File: config.mk
export PLATFORM = asap7
export DESIGN_NAME = ex_muldiv_flat
export DESIGN_NICKNAME = d
export VERILOG_FILES = /design/src/rtl/ex_muldiv_if.sv /design/src/rtl/ex_muldiv.sv /design/src/flat_wrapper.sv
export SDC_FILE = /design/constraint.sdc
export NUM_CORES = 2
export LEC_CHECK = 0
export ABC_AREA = 1
export CAP_MARGIN = 40
export CORE_UTILIZATION = 50
export CORNER = WC
export CTS_CLUSTER_SIZE = 14
export DETAILED_ROUTE_END_ITERATION = 8
export DONT_BUFFER_PORTS = 1
export PLACE_DENSITY = 0.64
export SYNTH_ARGS = -nofsm -noshare
export SYNTH_HDL_FRONTEND = slang
export SYNTH_SLANG_ARGS = --single-unit
export TNS_END_PERCENT = 10
File: constraint.sdc
# times in ps, capacitances in fF
create_clock -name clk -period 1840 [get_ports clk]
set_input_delay 92 -clock clk [delete_from_list [all_inputs] [get_ports clk]]
set_output_delay 92 -clock clk [all_outputs]
set_load 3 [all_outputs]
File: src/rtl/ex_muldiv_if.sv
// ex_muldiv_if: EX-stage mul/div request and HI/LO result bundle.
// master = pipeline (valid, md_op, src_a, src_b, flush); slave = unit (stall, done, hi, lo).
interface ex_muldiv_if;
  logic        valid;
  logic [2:0]  md_op;
  logic [31:0] src_a;
  logic [31:0] src_b;
  logic        flush;
  logic        stall;
  logic        done;
  logic [31:0] hi;
  logic [31:0] lo;

  modport master (
    output valid, md_op, src_a, src_b, flush,
    input  stall, done, hi, lo
  );

  modport slave (
    input  valid, md_op, src_a, src_b, flush,
    output stall, done, hi, lo
  );
endinterface

File: src/rtl/ex_muldiv.sv
// ex_muldiv: HI/LO owner; fixed-latency MULT/MULTU, radix-2 restoring DIV/DIVU.
// Ports: clk, rst (sync, active-high), md (ex_muldiv_if.slave).
module ex_muldiv #(
  parameter int MUL_CYCLES = 3,
  parameter int DIV_CYCLES = 32
) (
  input logic      clk,
  input logic      rst,
  ex_muldiv_if.slave md
);

  localparam logic [2:0] OP_MULT  = 3'd1;
  localparam logic [2:0] OP_MULTU = 3'd2;
  localparam logic [2:0] OP_DIV   = 3'd3;
  localparam logic [2:0] OP_DIVU  = 3'd4;
  localparam logic [2:0] OP_MTHI  = 3'd5;
  localparam logic [2:0] OP_MTLO  = 3'd6;

  localparam logic [4:0] MUL_INIT = 5'(MUL_CYCLES - 1);
  localparam logic [4:0] DIV_INIT = 5'(DIV_CYCLES - 1);

  typedef enum logic [1:0] {
    S_IDLE,
    S_MUL,
    S_DIV
  } state_t;

  state_t      state_q;
  state_t      state_d;
  logic [4:0]  cnt_q;
  logic [31:0] a_q;
  logic [31:0] b_q;
  logic [31:0] rem_q;
  logic        sgn_q;
  logic        nq_q;
  logic        nr_q;
  logic [31:0] hi_q;
  logic [31:0] lo_q;

  logic        is_mul;
  logic        is_div;
  logic        sdiv;
  logic        issue;
  logic        start_mul;
  logic        start_div;
  logic [31:0] abs_a;
  logic [31:0] abs_b;
  logic [63:0] ext_a;
  logic [63:0] ext_b;
  logic [63:0] prod;
  logic [32:0] r_sh;
  logic [32:0] diff;
  logic        no_borrow;
  logic [31:0] rem_n;
  logic [31:0] quo_n;
  logic [31:0] q_fix;
  logic [31:0] r_fix;

  assign is_mul = (md.md_op == OP_MULT)
                | (md.md_op == OP_MULTU);
  assign is_div = (md.md_op == OP_DIV)
                | (md.md_op == OP_DIVU);
  assign sdiv   = (md.md_op == OP_DIV);

  assign issue = (state_q == S_IDLE)
               & md.valid & ~md.flush;
  assign start_mul = issue & is_mul;
  assign start_div = issue & is_div
                   & (md.src_b != 32'd0);

  // |0x80000000| wraps to itself, read as unsigned
  assign abs_a = (sdiv & md.src_a[31])
               ? -md.src_a : md.src_a;
  assign abs_b = (sdiv & md.src_b[31])
               ? -md.src_b : md.src_b;

  // low 64 bits of the extended product are exact
  // for both signed and unsigned operands
  assign ext_a = {{32{sgn_q & a_q[31]}}, a_q};
  assign ext_b = {{32{sgn_q & b_q[31]}}, b_q};
  assign prod  = ext_a * ext_b;

  // a_q shifts the dividend out and quotient bits in
  assign r_sh      = {rem_q, a_q[31]};
  assign diff      = r_sh - {1'b0, b_q};
  assign no_borrow = ~diff[32];
  assign rem_n     = no_borrow ? diff[31:0]
                               : r_sh[31:0];
  assign quo_n     = {a_q[30:0], no_borrow};
  assign q_fix     = nq_q ? -quo_n : quo_n;
  assign r_fix     = nr_q ? -rem_n : rem_n;

  always_comb begin
    state_d  = state_q;
    md.stall = 1'b0;
    md.done  = 1'b0;
    if (md.flush) begin
      state_d = S_IDLE;
    end else begin
      unique case (state_q)
        S_IDLE: begin
          if (start_mul) begin
            state_d  = S_MUL;
            md.stall = 1'b1;
          end else if (start_div) begin
            state_d  = S_DIV;
            md.stall = 1'b1;
          end
        end
        S_MUL, S_DIV: begin
          md.stall = 1'b1;
          if (cnt_q == 5'd0) begin
            md.done = 1'b1;
            state_d = S_IDLE;
          end
        end
        default: state_d = S_IDLE;
      endcase
    end
  end

  always_ff @(posedge clk) begin
    if (rst) begin
      state_q <= S_IDLE;
      cnt_q   <= 5'd0;
      a_q     <= 32'd0;
      b_q     <= 32'd0;
      rem_q   <= 32'd0;
      sgn_q   <= 1'b0;
      nq_q    <= 1'b0;
      nr_q    <= 1'b0;
      hi_q    <= 32'd0;
      lo_q    <= 32'd0;
    end else begin
      state_q <= state_d;
      if (!md.flush) begin
        if (issue & (md.md_op == OP_MTHI))
          hi_q <= md.src_a;
        if (issue & (md.md_op == OP_MTLO))
          lo_q <= md.src_a;
        if (start_mul) begin
          a_q   <= md.src_a;
          b_q   <= md.src_b;
          sgn_q <= (md.md_op == OP_MULT);
          cnt_q <= MUL_INIT;
        end
        if (start_div) begin
          a_q   <= abs_a;
          b_q   <= abs_b;
          rem_q <= 32'd0;
          nq_q  <= sdiv
                 & (md.src_a[31] ^ md.src_b[31]);
          nr_q  <= sdiv & md.src_a[31];
          cnt_q <= DIV_INIT;
        end
        if (state_q == S_MUL) begin
          if (cnt_q == 5'd0) begin
            {hi_q, lo_q} <= prod;
          end else begin
            cnt_q <= cnt_q - 5'd1;
          end
        end
        if (state_q == S_DIV) begin
          a_q   <= quo_n;
          rem_q <= rem_n;
          if (cnt_q == 5'd0) begin
            lo_q <= q_fix;
            hi_q <= r_fix;
          end else begin
            cnt_q <= cnt_q - 5'd1;
          end
        end
      end
    end
  end

  assign md.hi = hi_q;
  assign md.lo = lo_q;

endmodule
File: src/flat_wrapper.sv
// flat-port wrapper written by rule: the top's interface ports become plain ports
module ex_muldiv_flat 
#(
  parameter int MUL_CYCLES = 3,
  parameter int DIV_CYCLES = 32
)
  (clk, rst, md_valid, md_md_op, md_src_a, md_src_b, md_flush, md_stall, md_done, md_hi, md_lo);
  ex_muldiv_if md_i ();
  input logic clk;
  input logic rst;
  input wire logic [$bits(md_i.valid)-1:0] md_valid;
  input wire logic [$bits(md_i.md_op)-1:0] md_md_op;
  input wire logic [$bits(md_i.src_a)-1:0] md_src_a;
  input wire logic [$bits(md_i.src_b)-1:0] md_src_b;
  input wire logic [$bits(md_i.flush)-1:0] md_flush;
  output wire logic [$bits(md_i.stall)-1:0] md_stall;
  output wire logic [$bits(md_i.done)-1:0] md_done;
  output wire logic [$bits(md_i.hi)-1:0] md_hi;
  output wire logic [$bits(md_i.lo)-1:0] md_lo;
  assign md_i.valid = md_valid;
  assign md_i.md_op = md_md_op;
  assign md_i.src_a = md_src_a;
  assign md_i.src_b = md_src_b;
  assign md_i.flush = md_flush;
  assign md_stall = md_i.stall;
  assign md_done = md_i.done;
  assign md_hi = md_i.hi;
  assign md_lo = md_i.lo;
  ex_muldiv #(.MUL_CYCLES(MUL_CYCLES), .DIV_CYCLES(DIV_CYCLES)) u_core (.clk(clk), .rst(rst), .md(md_i));
endmodule
# == Word-level counts from Yosys, hierarchy flattened ==
# Index checks and enable logic that the tools add are counted.
# op_classes
n_mul,1
reduce_logical,14
addsub,6
mux,39
n_bitwise,17
n_eq_ne,10
# ops
cell,count
32-bit 2-to-1 mux,22
32-bit negator,4
33-bit by 33-bit multiplier with 64-bit output,1
33-bit by 32-bit subtractor with 33-bit output,1
32-bit nonzero test,1
5-bit 2-to-1 mux,6
1-bit AND,12
2-bit AND reduction,6
"3-bit equality test, second input constant",3
"3-bit by 2-bit equality test with 1-bit output, second input constant",2
1-bit 2-to-1 mux,6
2-bit 2-to-1 mux,3
5-bit zero test,1
"5-bit by 1-bit subtractor with 5-bit output, second input constant",1
2-bit case mux with 2 select lines,1
2-bit nonzero test,2
2-bit OR reduction,2
"3-bit by 1-bit equality test with 1-bit output, second input constant",1
"3-bit by 1-bit != test with 1-bit output, second input constant",1
3-bit nonzero test,1
"2-bit by 1-bit equality test with 1-bit output, second input constant",1
"2-bit equality test, second input constant",1
2-bit zero test,1
"2-bit by 1-bit != test with 1-bit output, second input constant",1
other kinds (4),6
# totals
out_inout_bits,66
in_bits,71
register_bits,170

# == Depth between registers and ports, before layout ==
# logic_depth
word_depth,10
ltp_mapped,48
depth_no_buf,44

# == Worst setup path before layout ==
# Ideal clock, no wire load.
# synth_timing
path_type,register to register
from,reg u_core.a_q[1]
to,"reg u_core.hi_q[26], in the netlist u_core.md.hi[26]"
path_slack_ps,76.0
path_stages_with_launch,47
arrival_time_ps,1734.0
period_less_slack_ps,1764.0
path_cell_list,DFFHQNx1 -> BUFx2 -> BUFx2 -> BUFx2 -> NOR2x1 -> XOR2x2 -> AO32x1 -> BUFx2 -> FAx1 -> INVx1 -> FAx1 -> INVx1 -> AND3x1 -> INVx1 -> AND2x2 -> NAND2x1 -> XOR2x2 -> INVx1 -> [... 11 more ...] -> AOI22x1 -> AO21x1 -> AO21x1 -> AO21x1 -> AO21x1 -> AO21x1 -> AND3x1 -> AOI21x1 -> INVx1 -> AO21x1 -> INVx1 -> OA21x2 -> INVx1 -> AOI21x1 -> OAI21x1 -> AO21x1 -> AO21x1 -> OAI21x1
# synth_between
elab_chain_len,5
# synth_rtl
item,line_no,source
start: declaration,ex_muldiv.sv:31,logic [31:0] a_q;
start signal: assignment,ex_muldiv.sv:142,a_q <= md.src_a;
start signal: assignment,ex_muldiv.sv:148,a_q <= abs_a;
start signal: assignment,ex_muldiv.sv:164,a_q <= quo_n;
33-bit by 33-bit multiplier with 64-bit output *,ex_muldiv.sv:81,assign prod = ext_a * ext_b;
32-bit 2-to-1 mux *,ex_muldiv.sv:157,if (cnt_q == 5'd0) begin
32-bit 2-to-1 mux *,ex_muldiv.sv:156,if (state_q == S_MUL) begin
32-bit 2-to-1 mux,ex_muldiv.sv:166,if (cnt_q == 5'd0) begin
32-bit 2-to-1 mux *,ex_muldiv.sv:163,if (state_q == S_DIV) begin
end signal: assignment,ex_muldiv.sv:138,hi_q <= md.src_a;
end signal: assignment,ex_muldiv.sv:158,"{hi_q, lo_q} <= prod;"
end signal: assignment,ex_muldiv.sv:168,hi_q <= r_fix;
end: declaration,ex_muldiv.sv:37,logic [31:0] hi_q;
# Every way passes the cells marked *; elsewhere a longest branch is shown, timed or not.
# A chain may end at the register's enable or synchronous reset.

# == Worst setup path after layout ==
# layout_timing
from,reg u_core.b_q[5]
to,"reg u_core.hi_q[31], in the netlist u_core.md.hi[31]"
# layout_between
elab_chain_len,6
# layout_rtl
item,line_no,source
start: declaration,ex_muldiv.sv:32,logic [31:0] b_q;
start signal: assignment,ex_muldiv.sv:143,b_q <= md.src_b;
start signal: assignment,ex_muldiv.sv:149,b_q <= abs_b;
"parallel branches: the longest is 5 deep, another holds 33-bit by 33-bit multiplier with 64-bit output",-,
32-bit 2-to-1 mux *,ex_muldiv.sv:163,
# Every way passes the cells marked *.

==> results.py <==
metrics = {
    "drt": {
        "drc_errors": 0,
        "drt-m2-wl_um": 6800,
        "m3_length_um": 10800,
        "top_layer": "M7",
        "final_antenna_net_count": 0,
        "first_pass_iters": 6,
        "drt_iter0_drc": 1012,
        "viasPerCell": 7.56,
        "vias": 57400,
        "drt-total-wl_um": 22500,
        "routedWlPerCell_um": 2.96,
        "route.m4.wl_um": 4050,
    },
    "grt": {
        "grt_pass1_wl_um": 32900,
        "gr-usage-all-layers_pct": 16.3,
        "grt_pass1_vias": 53800,
        "grt_max_degree": 65,
        "grt_overflow": 0,
    },
    "worst_setup_path": {
        "critPathKind": "register to register",
        "cpPeakStageDelay_ps": 124,
        "cpMostUsedCell": "AO21x1",
        "crit_fanout": 9,
        "crit_family": "compound AO/OA/AOI/OAI gates",
        "slowest_stage": "DFFHQNx2",
        "start_kind": "register",
        "critPathBufInv": 6,
        "crit_path_end_kind": "register",
        "required_ps": 1939,
        "cp.arrival_ps": 1880,
    },
    "clocking": {
        "root_buffer": "BUFx8",
        "cts_tree": "done",
        "h-tree-depth": 4,
        "path_clk_slew_ps": 23,
        "cts_buffers": 17,
        "clk_latency_ps": 124,
        "clk_path_buf_depth": 2,
        "clkSinkCount": 170,
    },
    "sta": {
        "relSlewSlack_pct": 18.4,
        "grt_setup_unrepaired": "yes",
        "fmax_ghz": 0.561,
        "skew_ps": 13.6,
        "min_period_ps": 1781,
        "final_hold_viol_count": 0,
        "worst_pin_slew_ps": 261,
        "setup_viol": 0,
        "drv_slew": 0,
        "fin_crit_sh_pct": 96.8,
    },
    "synth": {
        "avgSynthCellArea_um2": 0.103,
        "synth_area_um2": 759,
        "synthesis.instances": 7346,
        "ys_warn_count": 1,
        "synthFlopType": "DFFHQNx1",
        "ys_ff_latch": 170,
        "synth-seq-area-share_pct": 6.53,
        "async_reset_ff_share_pct": 0,
        "ys_types": 48,
        "synth_nets": 8449,
    },
    "finish": {
        "register_area_um2": 50.5,
        "syn_to_final_growth_pct": 1.72,
        "multiInputGateArea_um2": 583,
        "nNetsFinal": 8315,
        "drive_gt1_share_pct": 20.5,
        "num_antenna_cells": 0,
        "design_area_um2": 772,
        "fill_cells": 8385,
    },
    "power_and_ir_drop": {
        "pwr-share-clk_pct": 21.3,
        "seqPwrFrac_pct": 20.1,
        "switchingPower_w": 0.000235,
        "ir_drop_mv": 0.925,
        "power_leakage_nw": 10100,
        "power_w": 0.000509,
        "powerDensity_nw_per_um2": 659,
        "switching_share_pct": 46.2,
        "comb_power_share_pct": 58.5,
        "intPower_w": 0.000263,
    },
    "floorplanning": {
        "die_w_um": 41.0,
        "die_h_um": 41.0,
        "core_area_um2": 1510,
        "start_util_pct": 50.1,
        "boundaryPins": 137,
        "die_area_um2": 1680,
        "rows": 144,
    },
    "run": {
        "maxCapViolCount": 0,
    },
    "placed_design": {
        "place_congestion": 0.667,
        "io_buffers": 0,
        "post_dp_cell_area_um2": 758,
        "hpwl_um": 18300,
    },
    "run_status": {
        "outcome": "finished, final reports clean",
    },
    "worst_hold_path": {
        "hold_class": "input pin to register",
    },
}
-- Yosys cell counts, types with 2 or more instances --
| cell | n | share of area (%) |
|---|---|---|
| INVx1 | 2143 | 12 |
| NOR2x1 | 1254 | 14 |
| FAx1 | 1032 | 28 |
| AO21x1 | 475 | 5.5 |
| BUFx2 | 411 | 3.9 |
| XOR2x2 | 397 | 8.4 |
| AND2x2 | 315 | 3.6 |
| NAND2x1 | 189 | 2.2 |
| DFFHQNx1 | 170 | 6.5 |
| OA21x2 | 168 | 2.3 |
| AND3x1 | 114 | 1.3 |
| AOI21x1 | 112 | 1.7 |
| XNOR2x2 | 104 | 2.2 |
| OAI21x1 | 97 | 1.5 |
| AO32x1 | 61 | 0.94 |
| OA211x2 | 50 | 0.77 |
| OR3x1 | 34 | 0.39 |
| AO22x1 | 31 | 0.54 |
| AOI221x1 | 31 | 0.83 |
| AO221x1 | 21 | 0.40 |
| OAI22x1 | 21 | 0.40 |
| MAJx2 | 13 | 0.22 |
| NAND3x1 | 11 | 0.23 |
| OR2x2 | 11 | 0.13 |
| BUFx3 | 8 | 0.092 |
| INVx2 | 8 | 0.061 |
| AOI22x1 | 7 | 0.13 |
| BUFx6f | 6 | 0.12 |
| NOR2x2 | 6 | 0.12 |
| AND4x1 | 5 | 0.067 |
| NAND3x2 | 5 | 0.19 |
| AND3x4 | 4 | 0.11 |
| NAND2x2 | 4 | 0.077 |
| AND3x2 | 3 | 0.040 |
| NOR3x2 | 3 | 0.12 |
| OA22x2 | 3 | 0.058 |
| AND2x4 | 2 | 0.038 |
| AND5x1 | 2 | 0.031 |
| AO21x2 | 2 | 0.027 |
| BUFx4f | 2 | 0.031 |
| BUFx5 | 2 | 0.031 |
| INVx3 | 2 | 0.019 |
| OR4x1 | 2 | 0.027 |
-- final timing paths --
check	endpoint	slack, ps	cells past startpoint	start
worst max register to register	u_core.md.hi[31]	59	42	u_core.b_q[5]
worst min register to register	u_core.md.hi[23]	76	1	u_core.md.hi[23]
worst max-delay path	u_core.md.hi[31]	59	42	u_core.b_q[5]
worst min-delay path	u_core.b_q[0]	7	2	md_src_b[0]
-- metrics by stage --
| stage | util [%] | instances | setup TNS [ps] | worst slack (ps) | hold WS (ps) |
|---|---|---|---|---|---|
| 2_1_floorplan | - | 7346 | 0 | 76.0 | 73.8 |
| 3_3_place_gp | 50.1 | 7501 | 0 | 50.6 | 76.7 |
| 3_5_place_dp | 50.1 | 7501 | 0 | 34.5 | 77.0 |
| 4_1_cts | 50.8 | 7540 | 0 | 32.0 | 1.62 |
| 5_1_grt | 51.0 | 7586 | -4.48 | -3.67 | 1.18 |
| 6_report | 51.0 | 7586 | 0 | 58.8 | 7.36 |
-- area by class of cell --
cell class | count | area share (%)
Inverter | 2155 | 12.3
Timing Repair Buffer | 277 | 3.13
Sequential cell | 170 | 6.54
Clock inverter | 13 | 0.436
Clock buffer | 19 | 0.770
Tap cell | 361 | 1.36
Multi-Input combinational cell | 4591 | 75.5
-- per-layer routing --
| layer | global-route usage, % | vias to the layer above |
|---|---|---|
| M1 | - | 18800 |
| M2 | 35.6 | 33100 |
| M3 | 32.9 | 5035 |
| M4 | 7.68 | 469 |
| M5 | 3.34 | 30 |
| M6 | 0.108 | 6 |
| M7 | 0.142 | - |
-- what timing repair did --
item	4_1_cts	5_1_grt
hold endpoints to repair	38	2
hold buffers	7	2
setup endpoints to repair	0	15
setup buffers	0	45
-- worst reg2reg max path: cells and delay by family (launching register included) --
| family | cells | stage delay (ps) |
|---|---|---|
| AO/OA/AOI/OAI | 17 | 617 |
| buffers and inverters | 6 | 177 |
| flip-flops | 1 | 124 |
| adder cells (fa/ha/maj) | 3 | 196 |
| AND/OR/NAND/NOR | 11 | 406 |
| XOR/XNOR | 5 | 239 |
-- kinds of logic after synthesis --
| family | synth area share, % |
|---|---|
| buffers and inverters | 16.7 |
| and+or+nand+nor | 23.1 |
| AOI/OAI and AO/OA | 15.0 |
| adders and majority gates | 28.0 |
| xor gates and xnor gates | 10.6 |
| DFF | 6.53 |
-- placed cells by master, fill, tap and decap left out, types with 50 or more instances in the layout --
cell and n:
OAI21x1 97, XOR2x2 397, DFFHQNx1 106, AO32x1 61, AND2x2 315, INVx1 2135
NOR2x1 1254, AOI21x1 112, OA211x2 50, AO21x1 475, DFFHQNx2 63, BUFx2 179
AND3x1 114, FAx1 1032, OA21x2 168, NAND2x1 189, XNOR2x2 104
-- power groups by stage --
stage	Combinational [W]	Sequential (W)	Clock, W
3_5_place_dp	0.000287	0.000106	0
4_1_cts	0.000290	0.000103	0.000108
2_1_floorplan	0.000252	0.0000973	0
6_report	0.000298	0.000102	0.000108
3_3_place_gp	0.000287	0.000106	0
5_1_grt	0.000308	0.000102	0.000111
-- state kept, by name, summed over array words and instances, names as in the netlist --
| register | count |
|---|---|
| u_core.md.lo | 32 |
| u_core.a_q | 32 |
| u_core.sgn_q | 1 |
| u_core.state_q | 2 |
| u_core.cnt_q | 5 |
| u_core.nq_q | 1 |
| u_core.rem_q | 32 |
| u_core.b_q | 32 |
| u_core.nr_q | 1 |
| u_core.md.hi | 32 |
Note: power is estimated with default switching activity, not from simulation.
